<file path="src/rtl/spi_slave_regs.sv">
// spi_slave_regs: SPI responder with a small register file. Frames are 8 LSB-first address bits, idle gap, then data.
// Defining SPI_SLV_ERR_CNT_EN adds a saturating decode-error/abort counter on err_cnt_o.
module spi_slave_regs #(
    parameter int DATA_WIDTH  = 8,
    parameter int NUM_REGS    = 8,
    parameter int GAP_CYCLES  = 4,
    parameter int TAIL_CYCLES = 6
) (
    input  logic                           pclk_i,
    input  logic                           prst_i,
    input  logic                           sclk_i,
    input  logic                           ss_i,
    input  logic                           mosi_i,
    output logic                           miso_o,
    output logic [NUM_REGS*DATA_WIDTH-1:0] regs_o,
    output logic                           wr_pulse_o,
    output logic [2:0]                     wr_addr_o,
    output logic                           busy_o,
    output logic                           decode_err_o,
    output logic [7:0]                     err_cnt_o
);

    localparam logic [4:0] S_IDLE = 5'b00001;
    localparam logic [4:0] S_ADDR = 5'b00010;
    localparam logic [4:0] S_GAP  = 5'b00100;
    localparam logic [4:0] S_DATA = 5'b01000;
    localparam logic [4:0] S_TAIL = 5'b10000;

    localparam logic [7:0] ADDR_LAST = 8'd7;
    localparam logic [7:0] GAP_LAST  = 8'(GAP_CYCLES - 1);
    localparam logic [7:0] DATA_LAST = 8'(DATA_WIDTH - 1);
    localparam logic [7:0] TAIL_LAST = 8'(TAIL_CYCLES - 1);

    logic [2:0]            sclk_sync;
    logic [2:0]            ss_sync;
    logic [1:0]            mosi_sync;
    logic [4:0]            state;
    logic [7:0]            cnt;
    logic [7:0]            addr_q;
    logic [DATA_WIDTH-1:0] wdat_q;
    logic [DATA_WIDTH-1:0] shift_rd;
    logic [DATA_WIDTH-1:0] regs_q [NUM_REGS];

    logic                  fall;
    logic                  ss_fall;
    logic                  ss_rise;
    logic                  mosi_bit;
    logic [7:0]            addr_full;
    logic [DATA_WIDTH-1:0] wdat_full;
    logic                  addr_legal;
    logic                  dec_err_ev;

    // Stage [1] is the second synchroniser flop; stage [2] only serves edge detection.
    assign fall       = sclk_sync[2] & ~sclk_sync[1];
    assign ss_fall    = ss_sync[2] & ~ss_sync[1];
    assign ss_rise    = ~ss_sync[2] & ss_sync[1];
    assign mosi_bit   = mosi_sync[1];
    assign addr_full  = {mosi_bit, addr_q[7:1]};
    assign wdat_full  = {mosi_bit, wdat_q[DATA_WIDTH-1:1]};
    assign addr_legal = (addr_full[6:3] == 4'd0);
    assign dec_err_ev = (state == S_ADDR) && fall && (cnt == ADDR_LAST) && !addr_legal;
    assign busy_o     = (state != S_IDLE);

    always_comb begin
        regs_o = '0;
        for (int k = 0; k < NUM_REGS; k++) begin
            regs_o[k*DATA_WIDTH +: DATA_WIDTH] = regs_q[k];
        end
    end

    // NOTE: sequential state uses non-blocking assignments so every flop samples pre-edge values.
    always_ff @(posedge pclk_i or negedge prst_i) begin
        if (!prst_i) begin
            sclk_sync <= '0;
            ss_sync   <= '1;
            mosi_sync <= '0;
        end else begin
            sclk_sync <= {sclk_sync[1:0], sclk_i};
            ss_sync   <= {ss_sync[1:0], ss_i};
            mosi_sync <= {mosi_sync[0], mosi_i};
        end
    end

    // NOTE: the register file is small and flop-based, so it is cleared by reset like any other state.
    always_ff @(posedge pclk_i or negedge prst_i) begin
        if (!prst_i) begin
            state        <= S_IDLE;
            cnt          <= '0;
            addr_q       <= '0;
            wdat_q       <= '0;
            shift_rd     <= '0;
            miso_o       <= 1'b1;
            wr_pulse_o   <= 1'b0;
            wr_addr_o    <= '0;
            decode_err_o <= 1'b0;
            for (int k = 0; k < NUM_REGS; k++) regs_q[k] <= '0;
        end else begin
            wr_pulse_o   <= 1'b0;
            decode_err_o <= dec_err_ev;
            case (state)
                S_IDLE: begin
                    if (ss_fall) begin
                        state <= S_ADDR;
                        cnt   <= '0;
                    end
                end
                S_ADDR: begin
                    if (fall) begin
                        addr_q <= addr_full;
                        if (cnt == ADDR_LAST) begin
                            cnt      <= '0;
                            state    <= S_GAP;
                            shift_rd <= addr_legal ? regs_q[addr_full[2:0]] : '0;
                        end else begin
                            cnt <= cnt + 8'd1;
                        end
                    end
                end
                S_GAP: begin
                    if (fall) begin
                        if (cnt == GAP_LAST) begin
                            cnt   <= '0;
                            state <= S_DATA;
                            if (!addr_q[7]) miso_o <= shift_rd[0];
                        end else begin
                            cnt <= cnt + 8'd1;
                        end
                    end
                end
                S_DATA: begin
                    if (fall) begin
                        wdat_q <= wdat_full;
                        if (!addr_q[7]) begin
                            miso_o   <= (cnt == DATA_LAST) ? 1'b1 : shift_rd[1];
                            shift_rd <= {1'b1, shift_rd[DATA_WIDTH-1:1]};
                        end
                        if (cnt == DATA_LAST) begin
                            cnt   <= '0;
                            state <= S_TAIL;
                            if (addr_q[7] && (addr_q[6:3] == 4'd0)) begin
                                regs_q[addr_q[2:0]] <= wdat_full;
                                wr_pulse_o          <= 1'b1;
                                wr_addr_o           <= addr_q[2:0];
                            end
                        end else begin
                            cnt <= cnt + 8'd1;
                        end
                    end
                end
                S_TAIL: begin
                    if (fall) begin
                        if (cnt == TAIL_LAST) begin
                            cnt   <= '0;
                            state <= S_ADDR;
                        end else begin
                            cnt <= cnt + 8'd1;
                        end
                    end
                end
                default: state <= S_IDLE;
            endcase
            // Deselect wins over any sclk work in the same cycle; a commit above still lands.
            if (ss_rise && (state != S_IDLE)) begin
                state  <= S_IDLE;
                cnt    <= '0;
                miso_o <= 1'b1;
            end
        end
    end

`ifdef SPI_SLV_ERR_CNT_EN
    logic       abort_ev;
    logic [7:0] err_cnt_q;

    assign abort_ev = ss_rise && !((state == S_IDLE) || (state == S_TAIL) ||
                                   ((state == S_ADDR) && (cnt == 8'd0)));

    always_ff @(posedge pclk_i or negedge prst_i) begin
        if (!prst_i) begin
            err_cnt_q <= '0;
        end else if ((abort_ev || dec_err_ev) && (err_cnt_q != 8'hFF)) begin
            err_cnt_q <= err_cnt_q + 8'd1;
        end
    end

    assign err_cnt_o = err_cnt_q;
`else
    assign err_cnt_o = '0;
`endif

endmodule

</file>
<file path="config.mk">
export PLATFORM = ihp-sg13g2
export DESIGN_NAME = spi_slave_regs
export DESIGN_NICKNAME = d
export VERILOG_FILES = /design/src/rtl/spi_slave_regs.sv
export SDC_FILE = /design/constraint.sdc
export NUM_CORES = 1
export LEC_CHECK = 0
export BUFFER_PORTS_ARGS = -buffer_cell sg13g2_buf_2
export CORE_ASPECT_RATIO = 1.1
export CORE_UTILIZATION = 57
export CTS_BUF_LIST = sg13g2_buf_8 sg13g2_buf_16
export CTS_CLUSTER_DIAMETER = 30
export CTS_CLUSTER_SIZE = 7
export DETAILED_ROUTE_END_ITERATION = 10
export GPL_TIMING_DRIVEN = 1
export PLACE_DENSITY = 0.9
export SLEW_MARGIN = 20
export SYNTH_ARGS = -nofsm -noshare
export SYNTH_HDL_FRONTEND = slang
export SYNTH_SLANG_ARGS = --single-unit
</file>
<file path="constraint.sdc">
create_clock -name pclk_i -period 2 [get_ports pclk_i]
set_clock_uncertainty 0.1 [all_clocks]
set_input_delay 0.1 -clock pclk_i [delete_from_list [all_inputs] [get_ports pclk_i]]
set_output_delay 0.1 -clock pclk_i [all_outputs]
set_load 0.005 [all_outputs]
</file>
==> results.txt, run 1 <==
The flow ran to the end, but the final reports show violations. The final reports fail on fanout limit. The run gives 0.0123 mm^2 as the summed area of non-filler cells in the final layout.

The share of the synthesized area in the top cell type was 0.561; the number of warning messages in the yosys log was 1. The category of the worst setup path launch point was a flop. TritonCTS built the clock tree. The routed design could run at a clock period as short as 1.89 ns. Detailed placement finished with a half-perimeter wire length of 14.3 mm. The detail route stage leaves a number of antenna-violating nets equal to 0. The post-synthesis to final-layout area growth is 24.0%, and the clock buffer count from CTS is 49. Tracing the worst setup path back leads to its startpoint at cnt[5]. Counting every sink on the clock net gives 114. For the total placed instance area, the log shows 0.0107 mm^2.

In this run the clock root is driven by a buf_8. Max-fanout violation count: 1. For this run, the post-layout net count is 620. At the later pin of the worst-skew pair, clock insertion delay measures 0.37 ns. The critical path goes through nor4_2 > nand3_1 > nor3_2 > nor2b_2 > nand3_1 > buf_2 > mux2_1. The run gives 0.0170 mm^2 as the standard cell core area. The congestion estimate from routability-driven global placement came to 0.536. The first global-routing pass estimated 35.1 mm of wire.

The tools report the distinct cell type count after synthesis as 33. Share of the core filled with cells: 0.724. The run gives 0 as the max-slew violation count. The cell with the largest stage delay on the worst path is nand3_1. The routed layout has 4,513 vias. Setup violations remaining at the end of the flow were counted as 0.

For the pin with the worst max-slew slack, the measured transition is 0.371 ns. The endpoint identified for the worst register-to-register timing path is regs_o[49]. The logic depth of the worst path, buffers included is 7. The worst hold path passes through 0 cells.

Number of standard-cell rows in the floorplan: 36. The worst flop-to-flop path startpoint was cnt[5]. The sequential-to-total area share from yosys stat is 0.561, and the per-cell routed wire length is 36.3 um. The category of the most critical setup path was reg2reg. Max-cap violations in this run came to 0. The logs give 0 for the number of well taps and 1.49 mm for the Metal4 wire length. The synthesized flop and latch total came out at 114. A synthesized cell averages 21.3 um^2. The via count of the first global-routing pass is 4,446, and the overall die width is 161 um. In this run the worst path has a maximum fanout of 6. Across all register-to-register paths, the minimum setup slack is 0.11 ns.

Summed over all layers, the global routing overflow is 0. After detailed routing, the number of remaining DRC violations is 0. IR analysis of the VDD net gives a maximum drop of 8960 uV. The length of the first detailed-routing pass in iterations came out at 5. After detailed routing, the Metal3 layer carries 9.01 mm of wire. After clock tree synthesis, the clock-pin slew on the worst setup and hold paths is 0.02 ns. Hold timing on the final database bottoms out at a slack of 0.0941 ns. By area the synthesized netlist is led by dfrbpq_1 56%, mux2_1 14%, mux4_1 6.1%, a21oi_1 2.9%, o21ai_1 2.6%. The number of buffers added on ports is 75.

The sum of buffers and inverters on the critical path was 1; the leakage dissipation was 419 nW. The maximum frequency from static timing analysis is 530 MHz. The run gives 0.584 as the effective utilization at floorplan.

STA classifies the critical path endpoint as a flop. The largest delay contributor family on the critical path is simple AND/OR/NAND/NOR gates. The worst hold path belongs to the class reg2reg. For this block, wires on Metal2 add up to 12.3 mm. The final layout contains routed wiring with a total length of 22.8 mm. The logs give 0.0279 mm^2 for the area of the die and 0.852 for the worst slew margin relative to its limit. The pin count of the biggest net entering global routing came out at 17.

In this run the most critical hold path is launched from ss_sync[0]. Largest area contributor in the synthesized netlist: dfrbpq_1. For hold timing, the worst endpoint is ss_sync[1]. Measured in cells, the most critical reg-to-reg path has a length of 7. Synthesis handed over a netlist of 467 instances. Dividing the detail-routed via count by the number of cells gives 7.20. Share of post-route cells with drive strength above 1: 0.215.

The number of DRC violations after detailed-routing iteration 0 came out at 429. The height of the die was 174 um; the delay of the slowest cell on the worst path was 0.23 ns. After layout, the design draws a total of 7.14 mW.

The total global routing track utilization is 0.111, and the arrival time at the worst endpoint is 2.03 ns. Counting stages on the worst path, the most repeated cell is nand3_1. The tools report the maximum clock path buffer count as 3.

The hold violation total from the final report came out at 0. The tools report the initial antenna violation count as 0. Power spread over the standard cell area amounts to 579 mW/mm^2.

The number of levels the H-tree was split into came out at 5. The run gives 0.00995 mm^2 as the post-synthesis cell area. Pin placement for this block handled 84 I/O pins. The post-route fraction of the period consumed by the critical path is 0.943. STA puts the critical path data required time at 2.15 ns. For the number of antenna repair diodes, the log shows 0.
==> state kept, by name, summed over array words and instances (netlist names) <==
register	count
wdat_q	7
miso_o	1
wr_pulse_o	1
state	5
shift_rd	8
decode_err_o	1
regs_o	64
cnt	8
sclk_sync	3
wr_addr_o	3
addr_q	8
mosi_sync	2
ss_sync	3
==> metrics by stage <==
step	TNS, ns	setup slack, ns	cells
after global routing	-0.125	-0.0334	627
after CTS	0	0.113	625
final	0	0.114	627
after detailed placement	0	0.193	558
after floorplan	0	0.487	474
after global placement	0	0.275	558
==> Yosys cell counts <==
cell type,number
or3_1,4
and2_1,6
nand2_2,1
a22oi_1,3
xnor2_1,1
a221oi_1,3
or2_1,2
and4_1,1
nor2_1,30
buf_4,8
nand2_1,23
mux4_1,16
xor2_1,1
mux2_1,78
buf_2,10
nand3b_1,5
tielo,1
nor3_2,1
nor2b_2,2
nor2b_1,12
inv_1,11
nand2b_1,12
nor3_1,11
a21oi_1,32
nand4_1,1
nor4_1,5
and3_1,3
dfrbpq_1,114
nor4_2,2
nand3_1,7
o21ai_1,28
buf_1,31
a21o_1,2
==> what timing repair did <==
item,CTS,global route
hold buffers,4,0
setup buffers,0,2
hold endpoints to repair,4,0
setup endpoints to repair,0,13
gates resized for setup,0,1
==> layer usage <==
metal   share of wire  track usage  vias to the layer above
Metal2           0.54        0.306                     2214
Metal1              -            -                     2058
Metal5        0.00044            0                        -
Metal4          0.065      0.00608                        2
Metal3           0.40        0.151                      239
==> area by class of cell <==
class	count	area [um^2]
clock buffers	49	1500
clock inverters	14	76.2
fillers	600	4710
inverters	11	59.9
multi-input cells	292	3870
flip-flops and latches	114	5580
tie cells	8	58.1
repair buffers	139	1190
==> how the worst max path moves through the flow <==
stage	endpoint	slack, ns
finish	regs_o[49]	0.11
global route	regs_o[61]	-0.03
CTS	regs_o[43]	0.11
detailed placement	regs_o[49]	0.19
global placement	regs_o[58]	0.28
floorplan	regs_o[32]	0.49
==> power by group <==
part / internal, mW / switching (mW)
Combinational: 0.189 / 0.335
Sequential: 3.20 / 0.0587
Clock: 2.39 / 0.969
==> layout by cell type (no fill, tap or decap), types with 2 or more instances in the layout <==
master and instances:
nor4_1 5, tielo 8, nor2b_1 12, dlygate4sd3_1 4
and2_1 6, buf_8 33, a21oi_1 32, nor4_2 2
nand2b_1 12, nand3b_1 5, buf_1 55, or2_1 2
nor3_1 11, nor2_1 30, o21ai_1 28, dfrbpq_1 114
buf_16 16, buf_2 80, a221oi_1 3, mux2_1 78
a21o_1 2, inv_1 25, a22oi_1 3, or3_1 4
nand3_1 7, and3_1 3, nand2_1 23, nor2b_2 2
mux4_1 16
==> logic make-up (layout without fill, tap and decap cells) <==
family / count (synthesis) / in the layout / synth area share
buffers and inverters: 60 / 213 / 0.0494
AOI/OAI and AO/OA: 68 / 68 / 0.0649
other: 1 / 8 / 0.000729
and+or+nand+nor: 128 / 128 / 0.117
DFF: 114 / 114 / 0.561
xor gates and xnor gates: 2 / 2 / 0.00292
muxes: 94 / 94 / 0.204
Power figures use the tool's default switching activity.
==> run 2: changes to the inputs <==
--- a/config.mk
+++ b/config.mk
@@ -5,6 +5,7 @@
 export SDC_FILE = /design/constraint.sdc
 export NUM_CORES = 1
 export LEC_CHECK = 0
+export ABC_AREA = 1
 export BUFFER_PORTS_ARGS = -buffer_cell sg13g2_buf_2
 export CORE_ASPECT_RATIO = 1.1
 export CORE_UTILIZATION = 57
==> run 2 against run 1 <==
The run still ends with fanout limit unresolved. Clock power barely moved. Combinational power is 48% higher. Count of clock-buffer cells in the layout unchanged. Sequential power increased by 6%. Largest cell class unchanged. Highest routed layer unchanged. Cell area down 0.76%. Critical path depth stayed put.
==> results.txt, run 2 <==
The clock buffer count from CTS was 49 (unchanged). Ranked by total cell area, the synthesized netlist is headed by dfrbpq_1 56%, nand2_1 12%, o21ai_1 7.6%, nand3_1 4.1%, a21oi_1 3.3%. The worst slew margin relative to its limit was 0.815 (-0.0366). The total detailed-routing wirelength is 25.3 mm (+11%), and the total I/O pin count is 84 (unchanged). The actual slew at the worst max-slew pin works out to 0.463 ns (+0.0917 ns). The share of the synthesized area in the top cell type was 0.559 (-0.00272). The top fanout value on the critical path was 8 (+2).

The placement-stage worst setup slack came out at 0.341 ns (+0.148 ns). The effective utilization at floorplan was 0.584 (+0.000635). The worst supply voltage drop on vdd was 12,500 uV (+39%); the power per unit of standard cell area was 617 mW/mm^2 (+6.7%). The path class of the lowest-slack min-delay path is reg2reg. The area of the die was 0.0280 mm^2 (+0.39%). The fraction of synthesized area in multiplexers is 0.00399 (-0.200), and the number of nets at the end of the flow is 782 (+26%). For the number of DRC violations after detailed-routing iteration 0, the log shows 539 (+26%).

The tools report the sequential-to-total area share from yosys stat as 0.559 (-0.00272). Sorting the synthesized cells by how often they occur yields 161 x nand2_1, 114 x dfrbpq_1, 84 x o21ai_1. The number of well taps came out at 0 (unchanged). For this run, the leading register cell type out of synthesis is dfrbpq_1.

Average size of a mapped cell: 16.2 um^2 (-24%). Reg-to-reg setup timing slack: 0.19 ns (+0.08 ns). Last weighted congestion value of the routability-driven placer: 0.546 (+1.9%). The slowest stage of the critical path is the nor2_1 cell.

The synthesized flop and latch total was 114 (unchanged); the distinct cell type count after synthesis was 28 (-15%). The length of the first detailed-routing pass in iterations was 4 (-1). The logs give 5 (unchanged) for the number of levels the H-tree was split into and 4 (unchanged) for the number of hold-repair buffers added at the cts stage.

The simple logic cell fraction of the synthesized area was 0.226 (+0.109). The post-route fraction of the period consumed by the critical path works out to 0.903 (-0.0398). STA classifies the critical path startpoint as a flop. Tracing the worst setup path back leads to its startpoint at addr_q[2]. The tools report the max-slew violation count as 0 (unchanged). In the layout the commonest cells are 161 x nand2_1, 114 x dfrbpq_1, 84 x o21ai_1. The worst reg-to-reg path cell count works out to 7 (unchanged). The per-cell via count in the routed design works out to 7.01 (-2.6%). The worst register-to-register path ends at shift_rd[5]. The post-CTS repair timing setup buffer count was 0 (unchanged); the delay of the slowest cell on the worst path was 0.35 ns (+0.12 ns). The last element of the critical path was shift_rd[5]. The tools report the number of warning messages in the yosys log as 1 (unchanged).

The flip-flop count of the largest register, all copies and words added came out at 64 (unchanged). Least setup slack across all paths after layout: 0.194 ns (+0.0795 ns). The logs give 38.7 mm (+10%) for the wire length of the first global-routing pass and 616 (+32%) for the synthesized instance count. The tools report the number of standard-cell rows in the floorplan as 36 (unchanged).

TritonCTS built the clock tree. The share of post-route cells with drive strength above 1 works out to 0.196 (-0.0189). The run gives 0 (unchanged) as the initial antenna violation count. Source-to-sink clock delay at the later pin of the worst-skew pair: 0.37 ns (about the same). The post-synthesis cell area is 0.0100 mm^2 (+0.49%). Setup repair after global routing left no endpoint under its margin. The run gives 114 (unchanged) as the clock sink count.

Kind of capture point of the worst setup path: a flop. The run gives 17 (unchanged) as the pin count of the biggest net entering global routing. The library cell used most frequently in the layout, excluding fill and tap cells, is nand2_1. The per-cell routed wire length is 32.0 um (-12%). The run finished, with violations left.

The post-synthesis xor/xnor area fraction came out at 0.00145 (-0.00147). The most common cell in the netlist was nand2_1. The tools report the arrival time at the worst endpoint as 1.94 ns (-0.09 ns). The worst flop-to-flop path startpoint is addr_q[2].

The maximum clock path buffer count was 3 (unchanged); the number of buffers added on ports was 75 (unchanged). The total global routing track utilization is 0.122 (+0.0111). The library cell used as clock root buffer is buf_8. The max-fanout violation count was 1 (unchanged). The setup path with the least slack is of type reg2reg. The time the worst path needs with I/O delays and setup is 1.81 ns (-0.0795 ns). The final count of negative-setup-slack endpoints was 0 (unchanged).

The post-synthesis to final-layout area growth was 22.5%. The number of max-cap violations came out at 0 (unchanged). The overall die width is 161 um (+0.19%).

The post-route setup TNS was 0 ns (unchanged). The checks that failed: fanout limit. Number of vias after detailed routing: 5,534 (+23%). dfrbpq_1 takes more of the synthesized area than any other cell.

The leakage dissipation came out at 418 nW (-0.28%). The estimated wirelength of the detail-placed design was 16.2 mm (+13%). The via count of the first global-routing pass is 5,298 (+19%). Endpoint required time on the critical path: 2.13 ns (-0.02 ns).

For the hold violation total from the final report, the log shows 0 (unchanged). The number of gates given a new drive strength after cts was 0 (unchanged); the sum of overflow across all layers after global routing was 0 (unchanged). The number of DRC violations after detailed routing came out at 0 (unchanged). After synthesis, the largest family of logic cells by area is simple AND/OR/NAND/NOR gates. The maximum frequency from static timing analysis was 554 MHz (+4.4%); the height of the die was 174 um (+0.20%).

The standard cell core area was 0.0171 mm^2 (+0.38%); the clock-pin slew of the registers on the worst-case setup and hold paths was 0.03 ns (about the same). The run gives 0 (unchanged) as the number of nets with antenna violations after routing. The signal on the critical path passes through nor2_1 > buf_1 > buf_1 > a22oi_1 > nand3_1 > nand3_1 > a21oi_1. Number of antenna repair diodes: 0 (unchanged).

The compound-cell area share of the yosys netlist is 0.125 (+0.0602).
[run 2: changes by cell type after synthesis, moves of 27 or more]
cell and delta:
mux2_1 -78, nand3_1 +38, nand2_1 +138, o21ai_1 +56, inv_1 +27
[run 2: cell type report]
type / count / area [um^2]
repair buffers: 143 / 1220
clock inverters: 14 / 76.2
clock buffers: 49 / 1500
inverters: 42 / 240
multi-input cells: 419 / 3570
fillers: 663 / 4870
flip-flops and latches: 114 / 5580
tie cells: 8 / 58.1
[run 2: worst min-delay path by stage]
| stage | cells past startpoint | to | start |
|---|---|---|---|
| 2_1_floorplan | 0 | mosi_sync[0] | mosi_i |
| 3_3_place_gp | 0 | mosi_sync[1] | mosi_sync[0] |
| 3_5_place_dp | 0 | sclk_sync[1] | sclk_sync[0] |
| 4_1_cts | 2 | mosi_sync[0] | mosi_i |
| 5_1_grt | 2 | sclk_sync[0] | sclk_i |
| 6_report | 0 | sclk_sync[1] | sclk_sync[0] |
[run 2: cells by family (layout without fill, tap and decap cells)]
logic type      count (synthesis)  after routing
simple gates                  281            281
compound gates                135            135
flops                         114            114
buf+inv                        82            248
mux                             2              2
other cells                     1              8
xor+xnor                        1              1
[run 2: per-layer routing]
layer,track usage,wire length (um),up-vias
Metal1,-,-,2447
Metal2,0.324,12000,2537
Metal5,0,127,-
Metal3,0.149,8880,526
Metal4,0.0420,4300,24
[run 2: through the flow]
stage,instance area [um^2],cells,hold slack (ns),power [mW],utilization
after CTS,12200,789,0.0849,7.54,0.716
after floorplan,10100,623,0.0322,3.96,-
after global routing,12200,789,0.0886,7.78,0.716
after global placement,10600,722,0.0847,4.12,0.619
after detailed placement,10600,722,0.0842,4.18,0.619
final,12200,789,0.0905,7.56,0.716
[run 2: power by group]
group	internal, mW	switching (mW)	total [mW]
Sequential	3.35	0.0972	3.44
Combinational	0.232	0.542	0.774
Clock	2.39	0.953	3.34
[run 2: critical path, delay by kind of cell, from the launching register on]
| family | cells | cell delay [ns] |
|---|---|---|
| and+or+nand+nor | 3 | 0.59 |
| buffers and inverters | 2 | 0.46 |
| AOI/OAI and AO/OA | 2 | 0.27 |
| DFF | 1 | 0.23 |
